[src/rtl/uart_tx_fsm.sv]
// -----------------------------------------------------------------------------
// uart_tx_fsm
//
// Serial transmit engine of the UART. Pops one character at a time from the
// TX FIFO, frames it (start bit, 5..8 data bits LSB first, optional even/odd
// parity, one or two stop bits) and drives the TXD line. Every state change,
// TXD update and FIFO pop happens only on a PCLK edge where baud_tick is high.
//
// Optional feature macro: UART_TX_BREAK_EN
//   Defined   -> adds the tx_break input and a BREAK state that holds TXD low
//                for as long as tx_break is high, then sends one stop bit of
//                mark before returning to IDLE.
//   Undefined -> no tx_break port, no BREAK state.
//
// Ports
//   PCLK                 in   system clock, rising edge
//   PRESET               in   synchronous active-high reset
//   baud_tick            in   one-PCLK enable per bit time
//   TXen                 in   transmit enable; gates new pops only
//   parity_bit_mode      in   1 = insert a parity bit
//   parity_odd           in   1 = odd parity, 0 = even parity
//   stop_bit_twice       in   1 = two stop bits
//   number_data_transmit in   data bits per character (clamped to 5..8)
//   tx_fifo_empty        in   TX FIFO empty flag
//   tx_fifo_data         in   TX FIFO head word (first-word-fall-through)
//   tx_break             in   break request (UART_TX_BREAK_EN only)
//   tx_fifo_pop          out  one-cycle pop strobe to the TX FIFO
//   TXD                  out  registered serial line, idle high
//   tx_busy              out  high whenever the FSM is not in IDLE
//   tx_done              out  one-cycle pulse on the tick that ends a frame
// -----------------------------------------------------------------------------
module uart_tx_fsm (
    input  logic       PCLK,
    input  logic       PRESET,
    input  logic       baud_tick,
    input  logic       TXen,
    input  logic       parity_bit_mode,
    input  logic       parity_odd,
    input  logic       stop_bit_twice,
    input  logic [3:0] number_data_transmit,
    input  logic       tx_fifo_empty,
    input  logic [7:0] tx_fifo_data,
`ifdef UART_TX_BREAK_EN
    input  logic       tx_break,
`endif
    output logic       tx_fifo_pop,
    output logic       TXD,
    output logic       tx_busy,
    output logic       tx_done
);

    typedef enum logic [2:0] {
        S_IDLE   = 3'd0,
        S_START  = 3'd1,
        S_DATA   = 3'd2,
        S_PARITY = 3'd3,
        S_STOP_0 = 3'd4,
        S_STOP_1 = 3'd5
`ifdef UART_TX_BREAK_EN
        ,
        S_BREAK  = 3'd6
`endif
    } state_t;

    state_t     state;
    logic [7:0] shift_reg;   // remaining data bits, LSB is the next to send
    logic [2:0] bit_cnt;     // index of the data bit currently on the line
    logic [2:0] last_idx;    // index of the last data bit of this frame
    logic       par_en_l;    // latched parity_bit_mode
    logic       par_bit_l;   // parity bit precomputed at the latch
    logic       stop2_l;     // latched stop_bit_twice

    logic brk_req;           // break request seen in IDLE
    logic brk_stop;          // current STOP_0 is the mark after a break

`ifdef UART_TX_BREAK_EN
    logic brk_mark;          // set while the post-break stop bit is on the line
    assign brk_req  = tx_break;
    assign brk_stop = brk_mark;
`else
    assign brk_req  = 1'b0;
    assign brk_stop = 1'b0;
`endif

    // Clamp the requested character length to 5..8 and return the index of
    // the last data bit (4..7), which is what the data counter compares to.
    function automatic logic [2:0] clamp_last(input logic [3:0] n);
        logic [2:0] r;
        if (n < 4'd5) begin
            r = 3'd4;
        end else if (n > 4'd8) begin
            r = 3'd7;
        end else begin
            r = n[2:0] - 3'd1;   // n = 8 wraps n[2:0] to 0, giving 7
        end
        return r;
    endfunction

    // Parity over the data bits that will actually be sent; bits above the
    // character length do not contribute.
    function automatic logic calc_parity(input logic [7:0] d,
                                         input logic [2:0] last,
                                         input logic       odd);
        logic p;
        p = odd;
        for (int i = 0; i < 8; i++) begin
            if (i <= int'(last)) begin
                p = p ^ d[i];
            end
        end
        return p;
    endfunction

    // FIFO handshake: the FIFO presents its head word on tx_fifo_data whenever
    // tx_fifo_empty is low (valid = ~tx_fifo_empty). tx_fifo_pop acts as the
    // ready/accept strobe: the word is consumed on the PCLK edge where
    // tx_fifo_pop is high, and the FSM latches tx_fifo_data on that same edge.
    // A pop is only offered on a baud tick, in IDLE or at the end of a frame.
    logic can_pop;
    logic frame_end;
    logic idle_pop;

    assign can_pop   = baud_tick & ~PRESET & TXen & ~tx_fifo_empty;

    // Leaving the last stop bit of a real character (not the mark that
    // follows a break).
    assign frame_end = baud_tick & ~PRESET &
                       (((state == S_STOP_0) & ~stop2_l & ~brk_stop) |
                        (state == S_STOP_1));

    // A pending break wins over a pop in IDLE.
    assign idle_pop  = (state == S_IDLE) & can_pop & ~brk_req;

    assign tx_fifo_pop = idle_pop | (frame_end & can_pop);
    assign tx_done     = frame_end;
    assign tx_busy     = (state != S_IDLE);

    always_ff @(posedge PCLK) begin
        if (PRESET) begin
            state     <= S_IDLE;
            TXD       <= 1'b1;
            shift_reg <= 8'd0;
            bit_cnt   <= 3'd0;
            last_idx  <= 3'd0;
            par_en_l  <= 1'b0;
            par_bit_l <= 1'b0;
            stop2_l   <= 1'b0;
`ifdef UART_TX_BREAK_EN
            brk_mark  <= 1'b0;
`endif
        end else if (baud_tick) begin
            if (tx_fifo_pop) begin
                // New character: latch data and the whole frame setup, so
                // configuration changes mid-frame have no effect.
                shift_reg <= tx_fifo_data;
                bit_cnt   <= 3'd0;
                last_idx  <= clamp_last(number_data_transmit);
                par_en_l  <= parity_bit_mode;
                par_bit_l <= calc_parity(tx_fifo_data,
                                         clamp_last(number_data_transmit),
                                         parity_odd);
                stop2_l   <= stop_bit_twice;
                state     <= S_START;
                TXD       <= 1'b0;
            end else begin
                case (state)
                    S_IDLE: begin
                        TXD <= 1'b1;
`ifdef UART_TX_BREAK_EN
                        if (tx_break) begin
                            state <= S_BREAK;
                            TXD   <= 1'b0;
                        end
`endif
                    end

                    S_START: begin
                        TXD       <= shift_reg[0];
                        shift_reg <= shift_reg >> 1;
                        bit_cnt   <= 3'd0;
                        state     <= S_DATA;
                    end

                    S_DATA: begin
                        if (bit_cnt == last_idx) begin
                            if (par_en_l) begin
                                state <= S_PARITY;
                                TXD   <= par_bit_l;
                            end else begin
                                state <= S_STOP_0;
                                TXD   <= 1'b1;
                            end
                        end else begin
                            TXD       <= shift_reg[0];
                            shift_reg <= shift_reg >> 1;
                            bit_cnt   <= bit_cnt + 3'd1;
                        end
                    end

                    S_PARITY: begin
                        state <= S_STOP_0;
                        TXD   <= 1'b1;
                    end

                    S_STOP_0: begin
                        TXD <= 1'b1;
`ifdef UART_TX_BREAK_EN
                        if (brk_mark) begin
                            brk_mark <= 1'b0;
                            state    <= S_IDLE;
                        end else
`endif
                        if (stop2_l) begin
                            state <= S_STOP_1;
                        end else begin
                            state <= S_IDLE;
                        end
                    end

                    S_STOP_1: begin
                        TXD   <= 1'b1;
                        state <= S_IDLE;
                    end

`ifdef UART_TX_BREAK_EN
                    S_BREAK: begin
                        if (tx_break) begin
                            TXD <= 1'b0;
                        end else begin
                            // Release: one stop bit of mark, then IDLE.
                            TXD      <= 1'b1;
                            brk_mark <= 1'b1;
                            state    <= S_STOP_0;
                        end
                    end
`endif

                    default: begin
                        TXD   <= 1'b1;
                        state <= S_IDLE;
                    end
                endcase
            end
        end
    end

endmodule

[config.mk]
export PLATFORM = asap7
export DESIGN_NAME = uart_tx_fsm
export DESIGN_NICKNAME = d
export VERILOG_FILES = /design/src/rtl/uart_tx_fsm.sv
export SDC_FILE = /design/constraint.sdc
export NUM_CORES = 1
export LEC_CHECK = 0
export ABC_CLOCK_PERIOD_IN_PS = 450
export BUFFER_PORTS_ARGS = -buffer_cell BUFx2_ASAP7_75t_R
export CAP_MARGIN = 20
export CORE_MARGIN = 1
export CORE_UTILIZATION = 57
export CORNER = WC
export DETAILED_ROUTE_END_ITERATION = 8
export PLACE_DENSITY = 0.92
export SYNTH_ARGS = -nofsm -noshare
export SYNTH_HDL_FRONTEND = slang
export SYNTH_SLANG_ARGS = --single-unit
[constraint.sdc]
# times in ps, capacitances in fF
create_clock -name PCLK -period 450 [get_ports PCLK]
set_input_delay 67.5 -clock PCLK [delete_from_list [all_inputs] [get_ports PCLK]]
set_output_delay 67.5 -clock PCLK [all_outputs]
set_load 0.5 [all_outputs]
; After elaboration in Yosys (flattened, before gate mapping)
; Index checks and enable logic that the tools add are counted.
[word_totals]
latchBits = 0
mem_count = 0
ramBits = 0
regBits = 21
in_bits = 20
word_cells = 99
romBits = 0
[classes]
multipliers = 0
n_lt_le_gt_ge = 9
addsub = 2
eq_ne = 9
reduce_logical = 6
bitwise = 20
n_mux = 45
n_shift = 0
div = 0
[op_table]
columns = operator, count
row1 = two-way mux 3 bit, 11
row2 = two-way mux 1 bit, 28
row3 = two-way mux 8 bit, 2
row4 = case mux 8 bit (2 select lines), 1
row5 = case mux 3 bit (5 select lines), 1
row6 = "<= comparator 3 bit, first input constant", 4
row7 = bitwise XOR 1 bit, 8
row8 = AND 1 bit, 7
row9 = "== test 3 x 2 -> 1 bit, second input constant", 2
row10 = "== test 3 bit, second input constant", 2
row11 = "<= comparator 2 x 3 -> 1 bit, first input constant", 2
row12 = "inequality test 3 bit, second input constant", 2
row13 = case mux 3 bit (2 select lines), 1
row14 = AND reduction 3 bit, 2
row15 = nonzero test 3 bit, 2
row16 = "> comparator 4 bit, second input constant", 1
row17 = "less-than comparator 4 x 3 -> 1 bit, second input constant", 1
row18 = "adder 3 x 1 -> 3 bit, second input constant", 1
row19 = "== test 3 x 1 -> 1 bit, second input constant", 1
row20 = == test 3 bit, 1
row21 = "<= comparator 1 x 3 -> 1 bit, first input constant", 1
row22 = zero test 3 bit, 1
row23 = NOT 1 bit, 3
row24 = "subtractor 3 x 1 -> 3 bit, second input constant", 1
row25 = other kinds (4), 5

; Logic depth before layout (Yosys ltp)
; Gate-level depths: netlist of run 1.
[depth]
depth_word = 41
depth_mapped = 8

; Least setup slack after synthesis of run 1
; Ideal clock, no wire load.
[synth_timing]
path_kind = reg-to-reg
startpoint = reg state[1]
endpoint = reg shift_reg[0]
t_arrival_ps = 414.8
path_slack_ps = 27.3
required_time_ps = 442.1
path_stages_with_launch = 8
setup_time_ps = 7.9
n_path_buf = 2
path_cell_list = DFFHQNx1 INVx5 OR3x1 AOI211x1 BUFx6f OR3x1 OA211x2 BUFx6f
[synth_via]
elab_chain_cells = 8
elab_cells_between_ends = 16
classes_between = 5 x eq/ne / 2 x mux / 6 x bitwise / 3 x reduce/logical
[synth_rtl]
columns = element, line_no
row1 = from (decl), 65  ; state_t state;
row2 = from (signal assigned), 140  ; state <= S_IDLE;
row3 = from (signal assigned), 163  ; state <= S_START;
row4 = from (signal assigned), 181  ; state <= S_DATA;
row5 = == test 3 bit, 128  ; (((state == S_STOP_0) & ~stop2_l & ~brk_stop) |
row6 = AND 1 bit, 128
row7 = OR 1 bit, 128
row8 = AND 1 bit, 127  ; assign frame_end = baud_tick & ~PRESET &
row9 = AND 1 bit, 134  ; assign tx_fifo_pop = idle_pop | (frame_end & can_pop);
row10 = OR 1 bit, 134
row11 = inequality test 3 bit (no source line) / nonzero test 3 bit (equally long branches), -
row12 = AND reduction 3 bit (no source line), -
row13 = to (signal assigned), 155  ; shift_reg <= tx_fifo_data;
row14 = to (signal assigned), 179  ; shift_reg <= shift_reg >> 1;
row15 = to (signal assigned), 195  ; shift_reg <= shift_reg >> 1;
row16 = to (decl), 66  ; logic [7:0] shift_reg;
; Several ways; a longest one is shown, not always the timed one.
; A chain may end at the register's enable or synchronous reset.

; Worst setup path in the final report of run 1
[layout_timing]
startpoint = reg state[1]
endpoint = reg state[0]
[layout_via]
elab_chain_cells = 8
elab_cells_between_ends = 17
classes_between = 7 x eq/ne / 2 x mux / 6 x bitwise / 2 x reduce/logical
[layout_rtl]
columns = element, line_no
row1 = == test 3 bit, "128, 166"
row2 = AND 1 bit, 128
row3 = OR 1 bit, 128
row4 = AND 1 bit, 127
row5 = AND 1 bit, 134
row6 = OR 1 bit, 134
row7 = inequality test 3 bit (no source line) / inequality test 2 bit (equally long branches), -
row8 = AND reduction 3 bit (no source line), -
; Several ways; a longest one is shown, not always the timed one.

==> results_dict.tcl, run 1 <==
set metrics [dict create \
    synth_cells 164 \
    grt_pass1_vias 1474 \
    arrival_ps 479 \
    crit_path_cell_trace "AND5x1, OAI21x1, BUFx2, NAND2x1, OA211x2" \
    path_class "reg -> reg" \
    cp_slowest_cell "DFFHQNx1" \
    cts_num_sinks 21 \
    num_io_pins 24 \
    start_util_pct 58.6 \
    ff2ff_setup_slack_ps 21 \
    num_vias 1540 \
    maxSlewViolCount 0 \
    peakVddDrop_uv 1920 \
    cp-startpoint "state[1]" \
    drc 0 \
    cts_buffers 3 \
    rsz0062_at_grt "false" \
    drive_gt1_share_pct 46.3 \
    syn2layout_area_growth_pct 13.1 \
    tightest_slew_ps 127 \
    ant_nets 0 \
    start_kind "register" \
    utilization_pct 66.3 \
    gp_congestion 0.496 \
    synth_area_um2 20.9 \
    grt_max_degree 21 \
    drtIter0Drc 52 \
    status "complete, no violations" \
    path_buf_inv 1 \
    hold_path.class "in -> reg" \
    fmax_mhz 2330 \
    wl_per_cell_um 1.63 \
    setup_viol 0 \
    power_mw 0.125 \
    core_region_area_um2 35.6 \
    grtUsageTotal_pct 7.49 \
    grt_pass1_wl_um 630 \
    period_minus_slack_ps 429 \
    synth_area_leaders "DFFHQNx1, OA211x2, XNOR2x2, AO21x1, BUFx6f" \
    row_count 22 \
    synth_cell_types 33 \
    placedInstanceArea_um2 22.6 \
    cts_tree "built" \
    syn_nets 184 \
    fin_tns_setup_ps 0 \
    path_max_fanout 20 \
    cpPeakStageDelay_ps 112 \
    ys_warn_count 1 \
    fin_nets 211 \
    largest_reg_flops 8 \
    dieWidth_um 8.05 \
    clkTransAtPathRegs_ps 55 \
    cts_root_buf "BUFx2" \
    numPlacedInstances 221 \
    grt_overflow_total 0 \
    cpLargestDelayFamily "simple AND/OR/NAND/NOR gates" \
    p_per_area_nw_per_um2 5310 \
    place_ws_ps 21.0 \
    synth_top_area_cell "DFFHQNx1" \
    worstSkewPairLatency_ps 71 \
    wl_um 382 \
    dp_hpwl_um 293 \
    worst-r2r-cell-count 5 \
    crit_required_ps 500 \
    worst_slack_ps 20.7 \
    firstDrtPassIters 2 \
    placement.io_buffers 23 \
    fill_cells 176 \
    die_h_um 8.05 \
    dieArea_um2 64.8 \
    seq_area_frac_synth_pct 29.4 \
    worstReg2RegStart "state[1]" \
    crit_cells 5 \
    htreeDepth 1 \
    max_slew_margin_pct 60.4 \
    r2r-end "state[0]" \
    max-clock-path-buffers 2 \
    avgSynthCellArea_um2 0.127 \
    whs_ps 26.3 \
    drv_cap 0 \
    hold_buffers 0 \
    via_per_inst 6.58 \
    final_cells 234 \
    min_period_over_period_pct 95.4 \
    fin_worst_skew_ps 7.01 \
    crit_path_end "state[0]" \
    stdcell_area_um2 23.6 \
    ys_seq_elements 21 \
    p_leak_nw 308 \
    hold_viol 0 \
    endpoint_kind "register" \
    synth.top_cell.area_share_pct 29.4 \
    diodes 0 \
]
==> Yosys cell counts <==
master / instances
DFFHQNx1: 21
INVx1: 19
OA211x2: 18
AO21x1: 10
BUFx2: 9
OR3x1: 9
XNOR2x2: 9
NAND2x1: 8
AND3x1: 6
BUFx6f: 6
OAI21x1: 5
AND2x2: 4
AOI211x1: 4
AOI21x1: 4
NOR2x1: 4
OA21x2: 4
AO221x1: 3
BUFx3: 3
AND4x1: 2
AND5x1: 2
XNOR2x1: 2
AND2x4: 1
AND5x2: 1
AO22x1: 1
AO32x1: 1
INVx2: 1
INVx4: 1
INVx5: 1
NAND2x2: 1
OAI22x1: 1
OR4x1: 1
OR4x2: 1
XOR2x2: 1
==> layer usage <==
metal | wire (um) | vias to the layer above | track usage [%]
M1 | - | 615 | -
M2 | 140 | 818 | 16.0
M3 | 191 | 94 | 14.9
M4 | 35 | 13 | 2.77
M5 | 15 | 0 | 2.97
M6 | 0 | 0 | 0
M7 | 0 | - | 0
==> power by group <==
part	total [mW]	internal [mW]	switching, mW
Sequential	0.0544	0.0515	0.00292
Clock	0.0200	0.00706	0.0129
Combinational	0.0510	0.0259	0.0249
==> layout by cell type (no fill, tap or decap), types with 2 or more instances in the layout <==
cell type,netlist,routed
BUFx2,9,43
DFFHQNx1,21,21
INVx1,19,18
OA211x2,18,18
AO21x1,10,10
OR3x1,9,9
XNOR2x2,9,9
NAND2x1,8,8
AND3x1,6,6
OAI21x1,5,5
OA21x2,4,4
AOI211x1,4,4
AOI21x1,4,4
NOR2x1,4,4
AND2x2,4,4
AO221x1,3,3
INVx2,1,2
AND5x1,2,2
AND4x1,2,2
XNOR2x1,2,2
==> worst min-delay path by stage <==
stage / slack, ps / cells after the start / from / endpoint
final: 26 / 3 / tx_fifo_data[7] / shift_reg[7]
after CTS: 27 / 3 / tx_fifo_data[7] / shift_reg[7]
after detailed placement: 85 / 1 / shift_reg[6] / shift_reg[6]
after global placement: 85 / 1 / last_idx[2] / last_idx[2]
after global routing: 22 / 3 / tx_fifo_data[7] / shift_reg[7]
after floorplan: 80 / 2 / tx_fifo_data[6] / shift_reg[6]
==> kinds of logic (layout without fill, tap and decap cells) <==
logic type,Yosys count,in the layout,synth area share (%)
and+or+nand+nor,40,40,18.9
AOI/OAI and AO/OA,51,51,28.6
buffers and inverters,40,66,13.8
DFF,21,21,29.4
xor gates and xnor gates,12,12,9.36
==> area by class of cell <==
type                            instances  area, um2  share of cell area [%]
Tap cell                               44       1.28                    5.44
Timing Repair Buffer                   40       2.93                    12.4
Clock buffer                            4      0.292                    1.24
Sequential cell                        21       6.12                    26.0
Inverter                               22       1.09                    4.64
Multi-Input combinational cell        103       11.9                    50.3
==> worst min-delay path, cell delays in order <==
cell and delay [ps]:
BUFx2 26, NAND2x1 19, AOI21x1 13
==> timing repair <==
| item | CTS | global route |
|---|---|---|
| endpoints found under the hold margin | 0 | 0 |
| endpoints found under the setup margin | 0 | 3 |
| setup buffers | 0 | 9 |
| resized for setup | 0 | 2 |
No activity file was read; power rests on OpenSTA's default activity.
==> inputs of run 2 (changes only) <==
Settings changed: ABC_CLOCK_PERIOD_IN_PS 450 to 370, CORE_UTILIZATION 57 to 51, PLACE_DENSITY 0.92 to 0.75.
Clock period 450 ps to 370 ps, I/O delays scaled along.
==> results_dict.tcl, run 2 (synthesis gave the netlist of run 1 again) <==
set metrics [dict create \
    grt_pass1_vias 1629 \
    cts_tree "built" \
    hold_path.class "in -> reg" \
    worstReg2RegStart "state[2]" \
    fmax_mhz 2420 \
    endpoint_kind "output port" \
    worstSkewPairLatency_ps 73 \
    crit_path_cell_trace "INVx1, OA21x2, OAI21x1, INVx4, BUFx12f, BUFx6f" \
    row_count 23 \
    min_period_over_period_pct 112 \
    via_per_inst 6.52 \
    failed_checks "negative setup slack" \
    diodes 0 \
    path_class "reg -> out" \
    maxSlewViolCount 0 \
    setup_viol 17 \
    placement.io_buffers 23 \
    internal-power_mw 0.126 \
    drtIter0Drc 35 \
    tightest_slew_ps 102 \
    placedInstanceArea_um2 24.2 \
    worst_slack_ps -44.0 \
    hold_end "shift_reg[7]" \
    final_cells 268 \
    num_io_pins 24 \
    firstDrtPassIters 3 \
    hold_buffers 0 \
    start_util_pct 53.2 \
    cts_buffers 3 \
    peakVddDrop_uv 2780 \
    hold_viol 0 \
    stdcell_area_um2 28.2 \
    start_kind "register" \
    dieArea_um2 70.5 \
    min_from "tx_fifo_data[7]" \
    path_buf_inv 4 \
    numPlacedInstances 243 \
    core_region_area_um2 39.2 \
    p_leak_nw 440 \
    dp_hpwl_um 322 \
    worst-r2r-cell-count 7 \
    arrival_ps 359 \
    drv_cap 0 \
    r2r-end "bit_cnt[2]" \
    cts_root_buf "BUFx2" \
    cts_num_sinks 21 \
    fill_cells 190 \
    num_vias 1748 \
    rsz0062_at_grt "true" \
    period_minus_slack_ps 414 \
    cp_slowest_cell "DFFHQNx1" \
    grt_pass1_wl_um 753 \
    swShare_pct 31.3 \
    wl_per_cell_um 1.75 \
    largest_reg_flops 8 \
    final_cell_mix "BUFx2, DFFHQNx1, INVx1" \
    clkTransAtPathRegs_ps 63 \
    seq_power_share_pct 35.7 \
    grt_max_degree 17 \
    wl_um 470 \
    grt_overflow_total 0 \
    crit_cells 6 \
    whs_ps 12.1 \
    hold_depth 3 \
    fin_worst_skew_ps 7.79 \
    drc 0 \
    syn2layout_area_growth_pct 35.1 \
    clkPwrFrac_pct 17.9 \
    path_max_fanout 3 \
    max_slew_margin_pct 68.0 \
    gp_congestion 0.483 \
    htreeDepth 1 \
    combPwrFrac_pct 46.4 \
    dieWidth_um 8.40 \
    p_per_area_nw_per_um2 6530 \
    ant_nets 0 \
    p_switching_mw 0.0576 \
    final_common_cell "BUFx2" \
    ff2ff_setup_slack_ps -41 \
    status "finished with violations" \
    grtUsageTotal_pct 8.58 \
    cpLargestDelayFamily "flip-flops" \
    cpPeakStageDelay_ps 106 \
    max-clock-path-buffers 2 \
    crit_required_ps 315 \
    drive_gt1_share_pct 55.4 \
    die_h_um 8.40 \
    fin_nets 243 \
]
==> run 2: cell count changes in the layout (fill, tap and decap cells not counted), sizes merged <==
cell,previous run,this run
BUF,44,76
==> run 2: metal layers <==
| metal | part of all wire (%) | GRT usage [%] | wire length, um |
|---|---|---|---|
| M7 | 0 | 0 | 0 |
| M6 | 0 | 0 | 0 |
| M5 | 4.9 | 2.96 | 23 |
| M4 | 11 | 1.92 | 52 |
| M3 | 49 | 18.2 | 232 |
| M2 | 34 | 18.5 | 161 |
==> run 2: worst max-delay path by stage <==
stage,startpoint,to,slack [ps]
2_1_floorplan,state[1],bit_cnt[1],-47
3_3_place_gp,last_idx[2],bit_cnt[2],-14
3_5_place_dp,bit_cnt[2],bit_cnt[2],-22
4_1_cts,state[1],bit_cnt[2],-38
5_1_grt,state[0],tx_fifo_pop,-56
6_report,state[0],tx_fifo_pop,-44
==> run 2: layout make-up <==
| cell class | count | area, um2 | area share, % |
|---|---|---|---|
| timing repair buffer | 72 | 6.78 | 24.1 |
| sequential | 21 | 6.12 | 21.7 |
| clock buffer | 4 | 0.423 | 1.50 |
| tap | 46 | 1.34 | 4.76 |
| multi-input combinational | 103 | 12.4 | 44.0 |
| inverter | 22 | 1.12 | 3.98 |
==> run 2: timing repair <==
| item | CTS | global route |
|---|---|---|
| gates resized for setup | 34 | 13 |
| gates cloned | 1 | 0 |
| setup buffers | 11 | 9 |
| pin swaps | 10 | 4 |
| setup endpoints to repair | 15 | 20 |
==> run 2: power groups by stage <==
| stage | clock network (mW) | registers [mW] | logic [mW] |
|---|---|---|---|
| 6_report | 0.0329 | 0.0656 | 0.0854 |
| 5_1_grt | 0.0346 | 0.0660 | 0.0880 |
| 4_1_cts | 0.0330 | 0.0655 | 0.0782 |
| 3_5_place_dp | 0 | 0.0683 | 0.0671 |
| 3_3_place_gp | 0 | 0.0681 | 0.0659 |
| 2_1_floorplan | 0 | 0.0682 | 0.0566 |
==> run 2: worst reg2reg max path, stage delays in order (launching register included) <==
cell and delay [ps]:
DFFHQNx1 94, BUFx3 38, AND2x4 37, AND5x2 41, AOI211x1 54, BUFx3 53, AND4x1 44, AO221x1 32
==> run 2: through the flow <==
| stage | total power [mW] | TNS, ps | utilization (%) | setup slack, ps |
|---|---|---|---|---|
| 5_1_grt | 0.189 | -727 | 71.8 | -55.7 |
| 2_1_floorplan | 0.125 | -566 | - | -46.7 |
| 3_3_place_gp | 0.134 | -97.5 | 61.8 | -13.7 |
| 6_report | 0.184 | -543 | 71.8 | -44.0 |
| 4_1_cts | 0.177 | -440 | 69.2 | -38.4 |
| 3_5_place_dp | 0.135 | -150 | 61.8 | -22.0 |
